This run uses the IHP SG13G2 PDK with a modified .lib file. The gates' delay, capacitance and power values were changed, so the results differ from those of the original IHP SG13G2. The other PDK files (.lef, .gds, wire RC) are unchanged.

File: config.mk
export PLATFORM = ihp-sg13g2
export DESIGN_NAME = npu_launch_ctrl
export DESIGN_NICKNAME = d
export VERILOG_FILES = /design/src/rtl/npu_launch_ctrl.sv
export SDC_FILE = /design/constraint.sdc
export NUM_CORES = 1
export LEC_CHECK = 0
export BUFFER_PORTS_ARGS = -buffer_cell sg13g2_buf_2
export CAP_MARGIN = 10
export CORE_UTILIZATION = 32
export CTS_CLUSTER_SIZE = 7
export DETAILED_ROUTE_END_ITERATION = 12
export LIB_FILES = /design/modified/sg13g2_stdcell_typ_1p20V_25C.lib
export PLACE_DENSITY = 0.79
export SYNTH_ARGS = -nofsm -noshare
export SYNTH_HDL_FRONTEND = slang
export SYNTH_SLANG_ARGS = --single-unit
File: constraint.sdc
create_clock -name i_clk -period 4.4 [get_ports i_clk]
set_input_delay 1.1 -clock i_clk [delete_from_list [all_inputs] [get_ports i_clk]]
set_output_delay 1.1 -clock i_clk [all_outputs]
set_load 0.02 [all_outputs]
File: src/rtl/npu_launch_ctrl.sv
// npu_launch_ctrl: launches one NPU operation per CPU request and arbitrates the
// shared data-memory port between the CPU and the NPU.
// Optional feature: define NPU_LAUNCH_PERF_EN to enable the RUN-cycle counter on
// o_perf_cycles; otherwise o_perf_cycles is tied to zero.
module npu_launch_ctrl #(
    parameter int unsigned SETUP_CYC = 3,
    parameter int unsigned TIMEOUT   = 1023,
    parameter int unsigned DW        = 32
) (
    input  logic          i_clk,
    input  logic          i_rst,
    input  logic          i_cpu_en_npu,
    input  logic [9:0]    i_mat_a,
    input  logic [9:0]    i_mat_b,
    input  logic [9:0]    i_mat_c,
    input  logic          i_npu_ack,
    input  logic          i_cpu_mem_rd,
    input  logic          i_cpu_mem_wr,
    input  logic [DW-1:0] i_cpu_addr,
    input  logic [DW-1:0] i_cpu_wd,
    input  logic          i_npu_mem_rd,
    input  logic          i_npu_mem_wr,
    input  logic [DW-1:0] i_npu_addr,
    input  logic [DW-1:0] i_npu_wd,
    output logic          o_mem_rd,
    output logic          o_mem_wr,
    output logic [DW-1:0] o_mem_addr,
    output logic [DW-1:0] o_mem_wd,
    output logic          o_npu_en,
    output logic [7:0]    o_src1_addr,
    output logic [7:0]    o_src2_addr,
    output logic [7:0]    o_rd_addr,
    output logic          o_cpu_stall,
    output logic          o_cpu_done,
    output logic          o_busy,
    output logic          o_timeout_err,
    output logic [15:0]   o_perf_cycles
);

    localparam int unsigned CNT_W = (SETUP_CYC > 1) ? $clog2(SETUP_CYC) : 1;
    localparam int unsigned WD_W  = (TIMEOUT > 1) ? $clog2(TIMEOUT) : 1;
    localparam logic [CNT_W-1:0] CNT_INIT = CNT_W'(SETUP_CYC - 1);
    localparam logic [WD_W-1:0]  WD_LAST  = WD_W'(TIMEOUT - 1);

    typedef enum logic [2:0] {
        StIdle,
        StSetup,
        StRun,
        StDone,
        StRelease
    } state_t;

    state_t           r_state, w_state_d;
    logic             r_req_q;
    logic [CNT_W-1:0] r_cnt, w_cnt_d;
    logic [WD_W-1:0]  r_wd, w_wd_d;
    logic             r_npu_en, w_npu_en_d;
    logic             r_owner_npu, w_owner_npu_d;
    logic             r_cpu_done, w_cpu_done_d;
    logic             r_timeout_err, w_timeout_err_d;
    logic [7:0]       r_src1, w_src1_d;
    logic [7:0]       r_src2, w_src2_d;
    logic [7:0]       r_rd, w_rd_d;

    // Byte-offset bits of the matrix addresses are not needed for word addressing.
    logic w_unused_bits;
    assign w_unused_bits = ^{i_mat_a[1:0], i_mat_b[1:0], i_mat_c[1:0]};

    // State register and all registered outputs; reset aborts immediately.
    always_ff @(posedge i_clk or posedge i_rst) begin
        if (i_rst) begin
            r_state       <= StIdle;
            // A level already high when reset releases is stale and must not launch.
            r_req_q       <= 1'b1;
            r_cnt         <= '0;
            r_wd          <= '0;
            r_npu_en      <= 1'b0;
            r_owner_npu   <= 1'b0;
            r_cpu_done    <= 1'b0;
            r_timeout_err <= 1'b0;
            r_src1        <= '0;
            r_src2        <= '0;
            r_rd          <= '0;
        end else begin
            r_state       <= w_state_d;
            r_req_q       <= i_cpu_en_npu;
            r_cnt         <= w_cnt_d;
            r_wd          <= w_wd_d;
            r_npu_en      <= w_npu_en_d;
            r_owner_npu   <= w_owner_npu_d;
            r_cpu_done    <= w_cpu_done_d;
            r_timeout_err <= w_timeout_err_d;
            r_src1        <= w_src1_d;
            r_src2        <= w_src2_d;
            r_rd          <= w_rd_d;
        end
    end

    // Next-state logic: setup delay, run with watchdog, done pulse, release handshake.
    always_comb begin
        w_state_d       = r_state;
        w_cnt_d         = r_cnt;
        w_wd_d          = r_wd;
        w_npu_en_d      = 1'b0;
        w_owner_npu_d   = 1'b0;
        w_cpu_done_d    = 1'b0;
        w_timeout_err_d = r_timeout_err;
        w_src1_d        = r_src1;
        w_src2_d        = r_src2;
        w_rd_d          = r_rd;
        case (r_state)
            StIdle: begin
                if (i_cpu_en_npu && !r_req_q) begin
                    w_src1_d        = i_mat_a[9:2];
                    w_src2_d        = i_mat_b[9:2];
                    w_rd_d          = i_mat_c[9:2];
                    w_cnt_d         = CNT_INIT;
                    w_timeout_err_d = 1'b0;
                    w_state_d       = StSetup;
                end
            end
            StSetup: begin
                if (!i_cpu_en_npu) begin
                    w_state_d = StIdle;
                end else if (r_cnt == '0) begin
                    w_state_d     = StRun;
                    w_npu_en_d    = 1'b1;
                    w_owner_npu_d = 1'b1;
                    w_wd_d        = '0;
                end else begin
                    w_cnt_d = r_cnt - 1'b1;
                end
            end
            StRun: begin
                // Ack takes priority over a coincident watchdog expiry.
                if (i_npu_ack) begin
                    w_state_d    = StDone;
                    w_cpu_done_d = 1'b1;
                end else if (r_wd == WD_LAST) begin
                    w_state_d       = StDone;
                    w_cpu_done_d    = 1'b1;
                    w_timeout_err_d = 1'b1;
                end else begin
                    w_npu_en_d    = 1'b1;
                    w_owner_npu_d = 1'b1;
                    w_wd_d        = r_wd + 1'b1;
                end
            end
            StDone: begin
                w_state_d = StRelease;
            end
            StRelease: begin
                if (!i_cpu_en_npu) begin
                    w_state_d = StIdle;
                end
            end
            default: begin
                w_state_d = StIdle;
            end
        endcase
    end

    // Memory port mux and CPU hazard; the non-owner never reaches memory.
    always_comb begin
        o_mem_rd    = i_cpu_mem_rd;
        o_mem_wr    = i_cpu_mem_wr;
        o_mem_addr  = i_cpu_addr;
        o_mem_wd    = i_cpu_wd;
        o_cpu_stall = 1'b0;
        if (r_owner_npu) begin
            o_mem_rd    = i_npu_mem_rd;
            o_mem_wr    = i_npu_mem_wr;
            o_mem_addr  = i_npu_addr;
            o_mem_wd    = i_npu_wd;
            o_cpu_stall = i_cpu_mem_rd | i_cpu_mem_wr;
        end
    end

    assign o_npu_en      = r_npu_en;
    assign o_src1_addr   = r_src1;
    assign o_src2_addr   = r_src2;
    assign o_rd_addr     = r_rd;
    assign o_cpu_done    = r_cpu_done;
    assign o_busy        = (r_state != StIdle);
    assign o_timeout_err = r_timeout_err;

`ifdef NPU_LAUNCH_PERF_EN
    logic [15:0] r_perf_cnt;
    logic [15:0] r_perf_cycles;

    // Counts RUN cycles (zero outside RUN, so it starts clean on RUN entry) and
    // publishes the total, including the final RUN cycle, on DONE entry.
    always_ff @(posedge i_clk or posedge i_rst) begin
        if (i_rst) begin
            r_perf_cnt    <= '0;
            r_perf_cycles <= '0;
        end else begin
            if (r_state != StRun) begin
                r_perf_cnt <= '0;
            end else if (r_perf_cnt != 16'hFFFF) begin
                r_perf_cnt <= r_perf_cnt + 16'd1;
            end
            if (r_state == StRun && w_state_d == StDone) begin
                r_perf_cycles <= (r_perf_cnt == 16'hFFFF) ? 16'hFFFF : r_perf_cnt + 16'd1;
            end
        end
    end

    assign o_perf_cycles = r_perf_cycles;
`else
    assign o_perf_cycles = '0;
`endif

endmodule

File: ihp-sg13g2_excerpts/config.mk
# Some lines of ihp-sg13g2/config.mk
# The design's config.mk overrides what is set with ?=.
export DONT_USE_CELLS += \
sg13g2_lgcp_1 \
sg13g2_sighold \
sg13g2_slgcp_1 \
sg13g2_dfrbp_2
export CORE_MARGIN ?= 17.5
export PLACE_DENSITY ?= 0.65
export MIN_ROUTING_LAYER    ?= Metal2
export MAX_ROUTING_LAYER    ?= Metal5
File: ihp-sg13g2_excerpts/tech.lef
# Some lines of ihp-sg13g2/lef/sg13g2_tech.lef
LAYER Metal2
  TYPE ROUTING ;
  DIRECTION VERTICAL ;
  PITCH 0.48 ;
  WIDTH 0.20 ;
END Metal2
LAYER Metal3
  TYPE ROUTING ;
  DIRECTION HORIZONTAL ;
  PITCH 0.42 ;
  WIDTH 0.20 ;
END Metal3
LAYER Metal4
  TYPE ROUTING ;
  DIRECTION VERTICAL ;
  PITCH 0.48 ;
  WIDTH 0.20 ;
END Metal4
LAYER Metal5
  TYPE ROUTING ;
  DIRECTION HORIZONTAL ;
  PITCH 0.42 ;
  WIDTH 0.20 ;
END Metal5
# Some lines of ihp-sg13g2/lef/sg13g2_stdcell.lef
SITE CoreSite
  CLASS CORE ;
  SIZE 0.48 BY 3.78 ;
END CoreSite
File: ihp-sg13g2_excerpts/setRC.tcl
# Some lines of ihp-sg13g2/setRC.tcl
# Resistance in kohm and capacitance in pF, per um of wire. Final timing uses extracted values instead.
set_layer_rc -layer Metal2 -resistance 2.53519E-03 -capacitance 1.69121E-04
set_layer_rc -layer Metal3 -resistance 1.54329E-03 -capacitance 1.82832E-04
set_layer_rc -layer Metal4 -resistance 6.31424E-04 -capacitance 1.66454E-04
set_layer_rc -layer Metal5 -resistance 6.84051E-04 -capacitance 8.57431E-05
set_wire_rc -signal -resistance 2.07259E-03 -capacitance 1.73072E-04
set_wire_rc -clock -resistance 2.48603E-03 -capacitance 1.44812E-04
File: ihp-sg13g2_excerpts/modified/cells.lib
/* Modified .lib (not the original IHP SG13G2 values) */
/* An excerpt, not the whole library; the values are the modified ones that the flow read. Cells:
   for some kinds of gate, the type with the most instances after synthesis of run 1. Some cells of
   the worst setup path after synthesis of run 1 are included. Some of that path's arcs have their
   delay table, with only the index points near the path's slews and loads. The other tables are
   samples, cut to their first index points. Other cells, attributes and tables are omitted. */
/* /design/modified/sg13g2_stdcell_typ_1p20V_25C.lib (modified) */
library (sg13g2_stdcell_typ_1p20V_25C) {
  delay_model : table_lookup;
  capacitive_load_unit (1,pf);
  leakage_power_unit : "1pW";
  time_unit : "1ns";
  voltage_unit : "1V";
  input_threshold_pct_fall : 50;
  input_threshold_pct_rise : 50;
  nom_voltage : 1.2;
  output_threshold_pct_fall : 50;
  output_threshold_pct_rise : 50;
  slew_lower_threshold_pct_fall : 20;
  slew_lower_threshold_pct_rise : 20;
  slew_upper_threshold_pct_fall : 80;
  slew_upper_threshold_pct_rise : 80;
  power_lut_template (POWER_7x7ds1) {
    variable_1 : input_transition_time;
    variable_2 : total_output_net_capacitance;
  }
  lu_table_template (TIMING_DELAY_7x7ds1) {
    variable_1 : input_net_transition;
    variable_2 : total_output_net_capacitance;
  }
  power_lut_template (passive_POWER_7x1ds1) {
    variable_1 : input_transition_time;
  }
  cell (sg13g2_a22oi_1) {
    area : 10.8486;
    cell_leakage_power : 151.363;
    pin (Y) {
      direction : "output";
      function : "!((A1*A2)+(B1*B2))";
      timing () {
        related_pin : "A1";
        timing_sense : negative_unate;
        timing_type : combinational;
        cell_rise (TIMING_DELAY_7x7ds1) {
          index_1 ("0.0186, 0.0966");
          index_2 ("0.001, 0.0234");
          values ( \
            "0.0643496, 0.220804", \
            "0.0976133, 0.260439" \
          );
        }
      }
    }
    pin (A1) {
      direction : "input";
      capacitance : 0.00431402;
    }
    pin (A2) {
      direction : "input";
      capacitance : 0.00430301;
    }
    pin (B1) {
      direction : "input";
      capacitance : 0.00422264;
    }
    pin (B2) {
      direction : "input";
      capacitance : 0.00419139;
    }
  }
  cell (sg13g2_and2_1) {
    area : 9.072;
    cell_leakage_power : 187.15;
    pin (X) {
      direction : "output";
      function : "(A*B)";
      timing () {
        related_pin : "A";
        timing_sense : positive_unate;
        timing_type : combinational;
        cell_rise (TIMING_DELAY_7x7ds1) {
          index_1 ("0.0186, 0.0966");
          index_2 ("0.001, 0.0234");
          values ( \
            "0.0483972, 0.0986099", \
            "0.0718957, 0.122819" \
          );
        }
      }
    }
    pin (A) {
      direction : "input";
      capacitance : 0.00335618;
    }
    pin (B) {
      direction : "input";
      capacitance : 0.00334768;
    }
  }
  cell (sg13g2_buf_1) {
    area : 7.2576;
    cell_leakage_power : 127.968;
    pin (X) {
      direction : "output";
      function : "A";
      timing () {
        related_pin : "A";
        timing_sense : positive_unate;
        timing_type : combinational;
        cell_rise (TIMING_DELAY_7x7ds1) {
          index_1 ("0.0186, 0.0966");
          index_2 ("0.001, 0.0234, 0.039");
          values ( \
            "0.0457248, 0.10609, 0.14618", \
            "0.0763364, 0.13729, 0.177445" \
          );
        }
      }
      internal_power () {
        related_pin : "A";
        rise_power (POWER_7x7ds1) {
          index_1 ("0.0186, 0.0966");
          index_2 ("0.001, 0.0234, 0.039");
          values ( \
            "0.00577156, 0.00618566, 0.00617503", \
            "0.00549748, 0.0058369, 0.00591447" \
          );
        }
      }
    }
    pin (A) {
      direction : "input";
      capacitance : 0.00316875;
    }
  }
  cell (sg13g2_dfrbpq_1) {
    area : 48.9888;
    cell_leakage_power : 393.097;
    pin (Q) {
      direction : "output";
      function : "IQ";
      timing () {
        related_pin : "CLK";
        timing_sense : non_unate;
        timing_type : rising_edge;
        cell_rise (TIMING_DELAY_7x7ds1) {
          index_1 ("0.0186, 0.0966, 0.174");
          index_2 ("0.001, 0.0234, 0.039");
          values ( \
            "0.146933, 0.208263, 0.24898", \
            "0.18225, 0.24412, 0.284946", \
            "0.206379, 0.268135, 0.308951" \
          );
        }
      }
    }
    pin (CLK) {
      direction : "input";
      capacitance : 0.00384986;
      internal_power () {
        rise_power (passive_POWER_7x1ds1) {
          index_1 ("0.0186, 0.0966, 0.174");
          values ( \
            "0.0164597, 0.0158841, 0.0159235" \
          );
        }
      }
    }
    pin (D) {
      direction : "input";
      capacitance : 0.00197327;
    }
    pin (RESET_B) {
      direction : "input";
      capacitance : 0.00707046;
    }
    ff (IQ,IQN) {
      clear : "RESET_B'";
      clocked_on : "CLK";
      next_state : "D";
    }
  }
  cell (sg13g2_inv_1) {
    area : 5.4432;
    cell_leakage_power : 84.4243;
    pin (Y) {
      direction : "output";
      function : "!(A)";
      timing () {
        related_pin : "A";
        timing_sense : negative_unate;
        timing_type : combinational;
        cell_fall (TIMING_DELAY_7x7ds1) {
          index_1 ("0.0186, 0.0966, 0.174");
          index_2 ("0.001, 0.0234, 0.039");
          values ( \
            "0.0230652, 0.0836919, 0.123665", \
            "0.0460337, 0.136706, 0.180359", \
            "0.0584719, 0.176198, 0.22756" \
          );
        }
      }
    }
    pin (A) {
      direction : "input";
      capacitance : 0.00272408;
    }
  }
  cell (sg13g2_mux2_1) {
    area : 18.144;
    cell_leakage_power : 278.363;
    pin (X) {
      direction : "output";
      function : "(!S*A0)+(S*A1)";
      timing () {
        related_pin : "A0";
        timing_sense : positive_unate;
        timing_type : combinational;
        cell_rise (TIMING_DELAY_7x7ds1) {
          index_1 ("0.0186, 0.0966");
          index_2 ("0.001, 0.0234, 0.039");
          values ( \
            "0.0590995, 0.111927, 0.145133", \
            "0.0856657, 0.138743, 0.172021" \
          );
        }
      }
      internal_power () {
        related_pin : "S";
        rise_power (POWER_7x7ds1) {
          index_1 ("0.0186, 0.0966");
          index_2 ("0.001, 0.0234, 0.039");
          values ( \
            "0.010166, 0.0105923, 0.0106231", \
            "0.0100637, 0.0104683, 0.0105337" \
          );
        }
      }
    }
    pin (A0) {
      direction : "input";
      capacitance : 0.00389277;
    }
    pin (A1) {
      direction : "input";
      capacitance : 0.00403845;
    }
    pin (S) {
      direction : "input";
      capacitance : 0.00707043;
    }
  }
  cell (sg13g2_nand3_1) {
    area : 9.072;
    cell_leakage_power : 65.3886;
    pin (Y) {
      direction : "output";
      function : "!(A*B*C)";
      timing () {
        related_pin : "A";
        timing_sense : negative_unate;
        timing_type : combinational;
        cell_rise (TIMING_DELAY_7x7ds1) {
          index_1 ("0.0186, 0.0966");
          index_2 ("0.001, 0.0234");
          values ( \
            "0.0294614, 0.102795", \
            "0.0566883, 0.152223" \
          );
        }
      }
    }
    pin (A) {
      direction : "input";
      capacitance : 0.00359971;
    }
    pin (B) {
      direction : "input";
      capacitance : 0.00376186;
    }
    pin (C) {
      direction : "input";
      capacitance : 0.00372396;
    }
  }
  cell (sg13g2_nor2_1) {
    area : 7.2576;
    cell_leakage_power : 82.9235;
    pin (Y) {
      direction : "output";
      function : "!(A+B)";
      timing () {
        related_pin : "A";
        timing_sense : negative_unate;
        timing_type : combinational;
        cell_rise (TIMING_DELAY_7x7ds1) {
          index_1 ("0.0186, 0.0966, 0.174");
          index_2 ("0.001, 0.0234");
          values ( \
            "0.0390115, 0.160813", \
            "0.0610179, 0.189757", \
            "0.0729752, 0.215012" \
          );
        }
      }
    }
    pin (A) {
      direction : "input";
      capacitance : 0.00352719;
    }
    pin (B) {
      direction : "input";
      capacitance : 0.00338611;
    }
  }
  cell (sg13g2_o21ai_1) {
    area : 9.072;
    cell_leakage_power : 155.767;
    pin (Y) {
      direction : "output";
      function : "!((A1+A2)*B1)";
      timing () {
        related_pin : "A1";
        timing_sense : negative_unate;
        timing_type : combinational;
        cell_rise (TIMING_DELAY_7x7ds1) {
          index_1 ("0.0186, 0.0966");
          index_2 ("0.001, 0.0234, 0.039");
          values ( \
            "0.0447838, 0.14983, 0.221759", \
            "0.0638834, 0.171541, 0.24366" \
          );
        }
      }
    }
    pin (A1) {
      direction : "input";
      capacitance : 0.00316926;
    }
    pin (A2) {
      direction : "input";
      capacitance : 0.00314016;
    }
    pin (B1) {
      direction : "input";
      capacitance : 0.00301705;
    }
  }
  cell (sg13g2_or2_1) {
    area : 9.072;
    cell_leakage_power : 129.831;
    pin (X) {
      direction : "output";
      function : "(A+B)";
      timing () {
        related_pin : "A";
        timing_sense : positive_unate;
        timing_type : combinational;
        cell_rise (TIMING_DELAY_7x7ds1) {
          index_1 ("0.0186, 0.0966");
          index_2 ("0.001, 0.0234");
          values ( \
            "0.0411477, 0.0893089", \
            "0.0682772, 0.11682" \
          );
        }
      }
    }
    pin (A) {
      direction : "input";
      capacitance : 0.00343156;
    }
    pin (B) {
      direction : "input";
      capacitance : 0.003193;
    }
  }
  cell (sg13g2_tielo) {
    area : 7.2576;
    cell_leakage_power : 48.0138;
    pin (L_LO) {
      direction : "output";
      function : "0";
    }
  }
}
(results with the modified .lib)
==> Word-level counts from Yosys, hierarchy flattened <==
Index checks and enable logic that the tools add are counted.
{ "classes": {"n_addsub": 2, "bitwise_logic": 1, "n_eq_ne": 15, "muxes": 33, "n_reduce_logical": 13} }
{ "op_table": {"columns": ["operator", "count"], "rows": [
  ["$mux 32", 2],
  ["$mux 10", 4],
  ["$pmux 10 s2", 1],
  ["$mux 3", 6],
  ["$ne 2x2->1 const B", 8],
  ["$pmux 3 s5", 1],
  ["$mux 1", 13],
  ["$reduce_and 4->1", 3],
  ["$add 10x1->10 const B", 1],
  ["$eq 10x10->1 const B", 1],
  ["$eq 3x2->1 const B", 2],
  ["$mux 2", 3],
  ["$ne 3x3->1 const B", 2],
  ["$reduce_bool 2->1", 3],
  ["$reduce_and 5->1", 1],
  ["$pmux 1 s2", 2],
  ["$pmux 2 s2", 1],
  ["$eq 3x1->1 const B", 1],
  ["$eq 3x3->1 const B", 1],
  ["$logic_not 3->1", 1],
  ["$reduce_bool 3->1", 1],
  ["$logic_not 2->1", 1],
  ["$reduce_and 2->1", 1],
  ["$sub 2x1->2 const B", 1],
  ["3 further kinds", 3]
]} }
{ "word_totals": {"reg_bits": 43, "word_cells": 74, "out_inout_bits": 111} }

==> Depth between registers and ports, before layout <==
Gate-level depths: netlist of run 1.
{ "logic_depth": {"word_depth": 4, "ltp_mapped": 5, "depth_no_buf": 4} }

==> Least setup slack after synthesis of run 1 <==
Ideal clock, no wire load.
{ "synth_path": {"path_type": "input -> output", "start": "input port i_cpu_mem_rd", "end": "output port o_cpu_stall", "path_slack_ns": 2.062, "t_required_ns": 3.300, "path_stages": 2, "arrival_ns": 1.238, "path_cell_list": "o21ai_1 inv_1"} }
{ "synth_via": {"elab_chain_cells": 2} }
{ "synth_rtl": {"columns": ["item", "line_no", "source"], "rows": [
  ["start, declared", "17", "input logic i_cpu_mem_rd,"],
  ["$or 1x1->1", "175", "o_cpu_stall = i_cpu_mem_rd | i_cpu_mem_wr;"],
  ["$mux 1", "170", "if (r_owner_npu) begin"],
  ["end, declared", "33", "output logic o_cpu_stall,"]
]} }
No other way between the ends.

==> Worst setup path in the final report of run 1 <==
{ "layout_path": {"start": "register r_owner_npu", "end": "output port o_mem_wd[9]"} }
{ "layout_via": {"elab_chain_cells": 1} }
{ "layout_rtl": {"columns": ["item", "line_no", "source"], "rows": [
  ["start, declared", "58", "logic r_owner_npu, w_owner_npu_d;"],
  ["start signal, assigned", "90", "r_owner_npu <= w_owner_npu_d;"],
  ["$mux 32", "170", null],
  ["end, declared", "28", "output logic [DW-1:0] o_mem_wd,"]
]} }
No other way between the ends.

==> The excerpt's cells in the synthesized netlist of run 1 <==
{ "synth_cells_by_type": {"columns": ["cell_type", "count", "area_um2"], "rows": [
  ["mux2_1", 94, 1705.5],
  ["dfrbpq_1", 43, 2106.5],
  ["buf_1", 26, 188.7],
  ["inv_1", 16, 87.1],
  ["o21ai_1", 12, 108.9],
  ["nand3_1", 9, 81.6],
  ["nor2_1", 8, 58.1],
  ["a22oi_1", 6, 65.1],
  ["and2_1", 4, 36.3],
  ["or2_1", 2, 18.1],
  ["tielo", 1, 7.3],
  ["types not in the excerpt (14)", 43, 428.2],
  ["total", 264, 4891.4]
]} }

==> Worst setup path after synthesis of run 1, arc by arc <==
Ideal clock, no wire load.
{ "synth_path_start": {"path_type": "input -> output", "input_arrival_ns": 1.1000} }
{ "synth_arcs": {"columns": ["cell_type", "pins", "edge_in_out", "input_transition_ns", "fanout", "output_load_pF", "arc_delay_ns"], "rows": [
  ["o21ai_1", "A1 -> Y", "fall -> rise", 0.0000, 1, 0.0028, 0.0485],
  ["inv_1", "A -> Y", "rise -> fall", 0.0422, 1, 0.0200, 0.0892]
]} }
{ "synth_capture": {"arrival_ns": 1.2377, "t_required_ns": 3.3000, "path_slack_ns": 2.0623} }

(results with the modified .lib)
==> results of run 1 <==
## final timing paths
check | from | slack (ns) | depth (start not counted) | endpoint
worst max-delay path | r_owner_npu | 1.60 | 6 | o_mem_wd[9]
worst min-delay path | o_timeout_err | 0.29 | 2 | o_timeout_err
worst max register to register | r_state[2] | 2.93 | 6 | o_rd_addr[3]
worst min register to register | o_timeout_err | 0.29 | 2 | o_timeout_err
max in group asynchronous | i_rst | 2.39 | 5 | o_src1_addr[7]
min in group asynchronous | i_rst | 1.23 | 2 | o_src2_addr[6]
## worst max-delay path, stage by stage, from the launching register on
cell and delay, ns:
dfrbpq_1 0.31, buf_1 0.22, buf_1 0.22, buf_1 0.25, buf_1 0.22, mux2_1 0.16, buf_2 0.10
## layer usage
| layer | part of all wire (%) | wire (um) | vias up |
|---|---|---|---|
| Metal2 | 55 | 9060 | 1375 |
| Metal1 | - | - | 1484 |
| Metal5 | 0 | 0 | - |
| Metal4 | 2.0 | 330 | 0 |
| Metal3 | 43 | 7210 | 69 |
## state kept, by name (all words and copies together) (netlist names)
name	cells
r_wd	10
o_rd_addr	8
o_src1_addr	8
o_src2_addr	8
r_state	3
r_cnt	2
o_cpu_done	1
o_timeout_err	1
r_owner_npu	1
r_req_q	1
## layout make-up
type	instances	share of cell area (%)
Multi-Input combinational cell	173	33.1
Sequential cell	43	28.4
Inverter	16	1.18
Tie cell	16	1.57
Clock buffer	14	2.38
Timing Repair Buffer	277	33.4
## cells by family (layout without fill, tap and decap cells)
kind of cell	count (synthesis)	in the layout	share of synthesized area, %
buffers and inverters	47	307	6.68
other	1	16	0.148
muxes	94	94	34.9
DFF	43	43	43.1
and+or+nand+nor	53	53	9.98
AOI/OAI and AO/OA	26	26	5.26
## layout by cell type, fill, tap and decap left out, drive strengths merged
cell,n
nor2b,4
and3,2
nor2,8
a22oi,6
or3,1
dfrbpq,43
o21ai,12
a21oi,5
nand2b,6
nand2,8
or2,2
tielo,16
inv,16
nor3,2
and4,3
nand4,1
and2,4
a21o,3
buf,291
nand3,9
mux2,94
nor4,3
## through the flow
stage	hold slack [ns]	cells	util, %	setup WS [ns]
finish	0.287	539	49.6	1.60
global route	0.298	539	49.6	1.46
CTS	0.291	539	49.6	1.57
detailed placement	0.273	525	48.5	1.82
global placement	0.272	525	48.5	1.85
floorplan	0.272	279	-	1.91
## power by group
| part | total [mW] | switching [mW] | internal, mW |
|---|---|---|---|
| Clock | 0.207 | 0.108 | 0.0981 |
| Combinational | 0.778 | 0.400 | 0.377 |
| Sequential | 1.22 | 0.0924 | 1.13 |
==> reports/results.ini, run 1 <==
[critical_path]
startpoint_type=flop
cp_max_fo=8
cp_data_required_time_ns=3.30
end_kind=primary output
critPathArrivalTime_ns=1.70
worstSetupPathType=reg2out

[global_routing]
overflow=0
grt_pass1_vias=2859
top_usage_layer=Metal2
groute.usage.overall_pct=8.51
grt_start_max_net_pins=9
antenna_found_initial=0
metal3_usage_pct=13.1
grt_use_metal2_pct=21.9
grt.metal4_usage_pct=0.107
grt_pass1_wl_um=23800

[logic_synthesis]
synth_cells=264
synth_common_cells=mux2_1 (94), dfrbpq_1 (43), buf_1 (26)
syn_avg_cell_area_sq_um=18.5
synth_top_cell_area_share_pct=43.1
synth_most_common_cell=mux2_1
synthFlopType=dfrbpq_1
ys_ff_latch=43
ys_warn_count=1
synth_cell_type_count=25
synth_area_sq_mm=0.00489
synth_top_area_cell=dfrbpq_1
ys_seq_area_share_pct=43.1
yosys-top-cells-area=dfrbpq_1 (43%), mux2_1 (35%), buf_1 (3.9%)

[timing]
grt_setup_unrepaired=no
drv_slew=0
slew_headroom_pct=86.6
fmax_mhz=357
post-route-period-util_pct=63.7
hold_viol=0
max_slew.worst_pin.slew_ns=0.335
setup_violations=0
fin_tns_setup_ns=0
min_period_ns=2.80
skew_ns=0.00640
drv_fanout=0

[power]
p_leak_nw=460
p_per_area_mw_per_mm2=298
max-vdd-ir-drop_uv=3640
power_mw=2.20

[run_status]
outcome=completed

[place]
portBuffers=254
dpl.hpwl_um=14900
gp_congestion=0.692
postPlaceCellArea_sq_mm=0.00723

[route]
drt-initial-drc-count=102
routed_via_density=5.43
wl_per_cell_um=30.8
via_count=2928
dr.pass1.iters=4
final_antenna_net_count=0
finalWirelength_um=16600
drc=0

[die]
tap-cell-count=0
std_cell_rows=32
dieArea_sq_mm=0.0252
fp.dieH_um=159
fp.coreArea_sq_mm=0.0149
initial_utilization_pct=32.8
ios=277
die_w_um=159

[clock_network]
clock_sinks=43
clkTransAtPathRegs_ns=0.05
cts_setup_buffers=0
cts_made_buffers=9
clk_latency_ns=0.23
cts_tree=done
cts-root-buf=buf_4
cts-resized-gates=0
cts_max_level=3
cts_buffer_depth=2
ctsHoldBuffers=0

[finish]
drive_gt1_share_pct=49.9
final_area_sq_mm=0.00741
layout.area.seq_sq_mm=0.00211
diodes=0
multi_input_area_sq_mm=0.00245
syn_to_final_growth_pct=51.4
finalNetCount=702
fillCellCount=862

[run]
drv_cap=0

[hold_path]
min_path_type=reg2reg

Power figures use the tool's default switching activity.
==> run 2, diff against run 1 <==
==> constraint.sdc (replaced) <==
create_clock -name i_clk -period 2.6 [get_ports i_clk]
set_input_delay 0.65 -clock i_clk [delete_from_list [all_inputs] [get_ports i_clk]]
set_output_delay 0.65 -clock i_clk [all_outputs]
set_load 0.02 [all_outputs]
(results with the modified .lib)
==> reports/results.ini, run 2 (same netlist as run 1, synthesis figures left out) <==
[power]
max-vdd-ir-drop_uv=5300
p_per_area_mw_per_mm2=505
p_leak_nw=460

[clock_network]
cts_tree=done
clk_latency_ns=0.23
clkTransAtPathRegs_ns=0.04
cts_made_buffers=9
cts_setup_buffers=0
cts_max_level=3
cts-resized-gates=0
cts-root-buf=buf_4
clock_sinks=43
ctsHoldBuffers=0
cts_buffer_depth=2

[finish]
multi_input_area_sq_mm=0.00245
final_common_cell=buf_2
finalNetCount=702
fillCellCount=847
syn_to_final_growth_pct=51.5
largest_register_ffs=10
final_util_pct=49.7
drive_gt1_share_pct=50.1
regMostFlops=r_wd
final_cell_mix=buf_2 (260), mux2_1 (94), dfrbpq_1 (43)
layout.area.seq_sq_mm=0.00211
diodes=0

[critical_path]
cp_common_cell=buf_1
cp_max_fo=8
worstSetupPathType=reg2out
startpoint_type=flop
slowest_delay_ns=0.28
critPathSlowestCell=buf_1
crit_chain=buf_1 > buf_1 > mux2_1 > buf_2
end_kind=primary output
cp_data_required_time_ns=1.95
critPathArrivalTime_ns=1.27

[timing]
drv_slew=0
fin_ws_ns=0.683
fin_tns_setup_ns=0
fin_hold_ws_ns=0.288
slew_headroom_pct=86.9
skew_ns=0.00301
min_period_ns=1.92
hold_viol=0
grt_setup_unrepaired=no
setup_violations=0
drv_fanout=0
max_slew.worst_pin.slew_ns=0.330
fmax_mhz=522
post-route-period-util_pct=73.7

[global_routing]
antenna_found_initial=0
groute.usage.overall_pct=8.54
grt_start_max_net_pins=9
overflow=0
grt_pass1_wl_um=23900
grt_pass1_vias=2938

[route]
drt-initial-drc-count=147
final_antenna_net_count=0
via_count=2869
dr.pass1.iters=4
wl_per_cell_um=30.9
drc=0
finalWirelength_um=16700
routed_via_density=5.32

[die]
ios=277
die_w_um=159
dieArea_sq_mm=0.0252
tap-cell-count=0
fp.dieH_um=159
std_cell_rows=32
initial_utilization_pct=32.8
fp.coreArea_sq_mm=0.0149

[run_status]
outcome=completed

[hold_path]
min_path_type=reg2reg

[place]
portBuffers=254
gp_congestion=0.687
pre_cts_ws_ns=0.775
dpl.hpwl_um=14700

[run]
drv_cap=0

[run 2: cell types whose count changed in the layout (fill, tap and decap cells not counted)]
cell   change
buf_2      +1
buf_1      -1
[run 2: final timing paths]
path,startpoint,to,slack (ns),cells past startpoint
max in group asynchronous,i_rst,o_rd_addr[6],1.32,4
worst max-delay path,r_owner_npu,o_mem_addr[14],0.68,4
worst max register to register,r_state[1],r_wd[7],1.20,6
min in group asynchronous,i_rst,o_src1_addr[0],0.72,2
worst min register to register,o_src2_addr[0],o_src2_addr[0],0.29,1
worst min-delay path,o_src2_addr[0],o_src2_addr[0],0.29,1
[run 2: routing by layer]
metal,track usage [%],vias to the layer above,wire (um)
Metal5,0,-,0
Metal4,0.107,0,232
Metal1,-,1477,-
Metal2,22.0,1338,9180
Metal3,13.1,54,7250
[run 2: metrics by stage]
stage	instance area (sq um)	std cells	power [mW]
2_1_floorplan	5000	279	2.89
3_3_place_gp	7230	525	3.36
3_5_place_dp	7230	525	3.40
4_1_cts	7410	539	3.75
5_1_grt	7410	539	3.88
6_report	7410	539	3.74
[run 2: where the power goes]
group / internal (mW) / switching (mW)
registers: 1.91 / 0.156
clock network: 0.166 / 0.183
logic: 0.640 / 0.685
[run 2: final cells by class]
type | count | share of cell area [%]
Timing Repair Buffer | 277 | 33.4
Multi-Input combinational cell | 173 | 33.1
Sequential cell | 43 | 28.4
Clock buffer | 14 | 2.38
Tie cell | 16 | 1.57
Inverter | 16 | 1.18
[run 2: critical path, delay by kind of cell (launching register included)]
family | cells | cell delay [ns]
DFF | 1 | 0.24
buffers and inverters | 3 | 0.62
muxes | 1 | 0.17
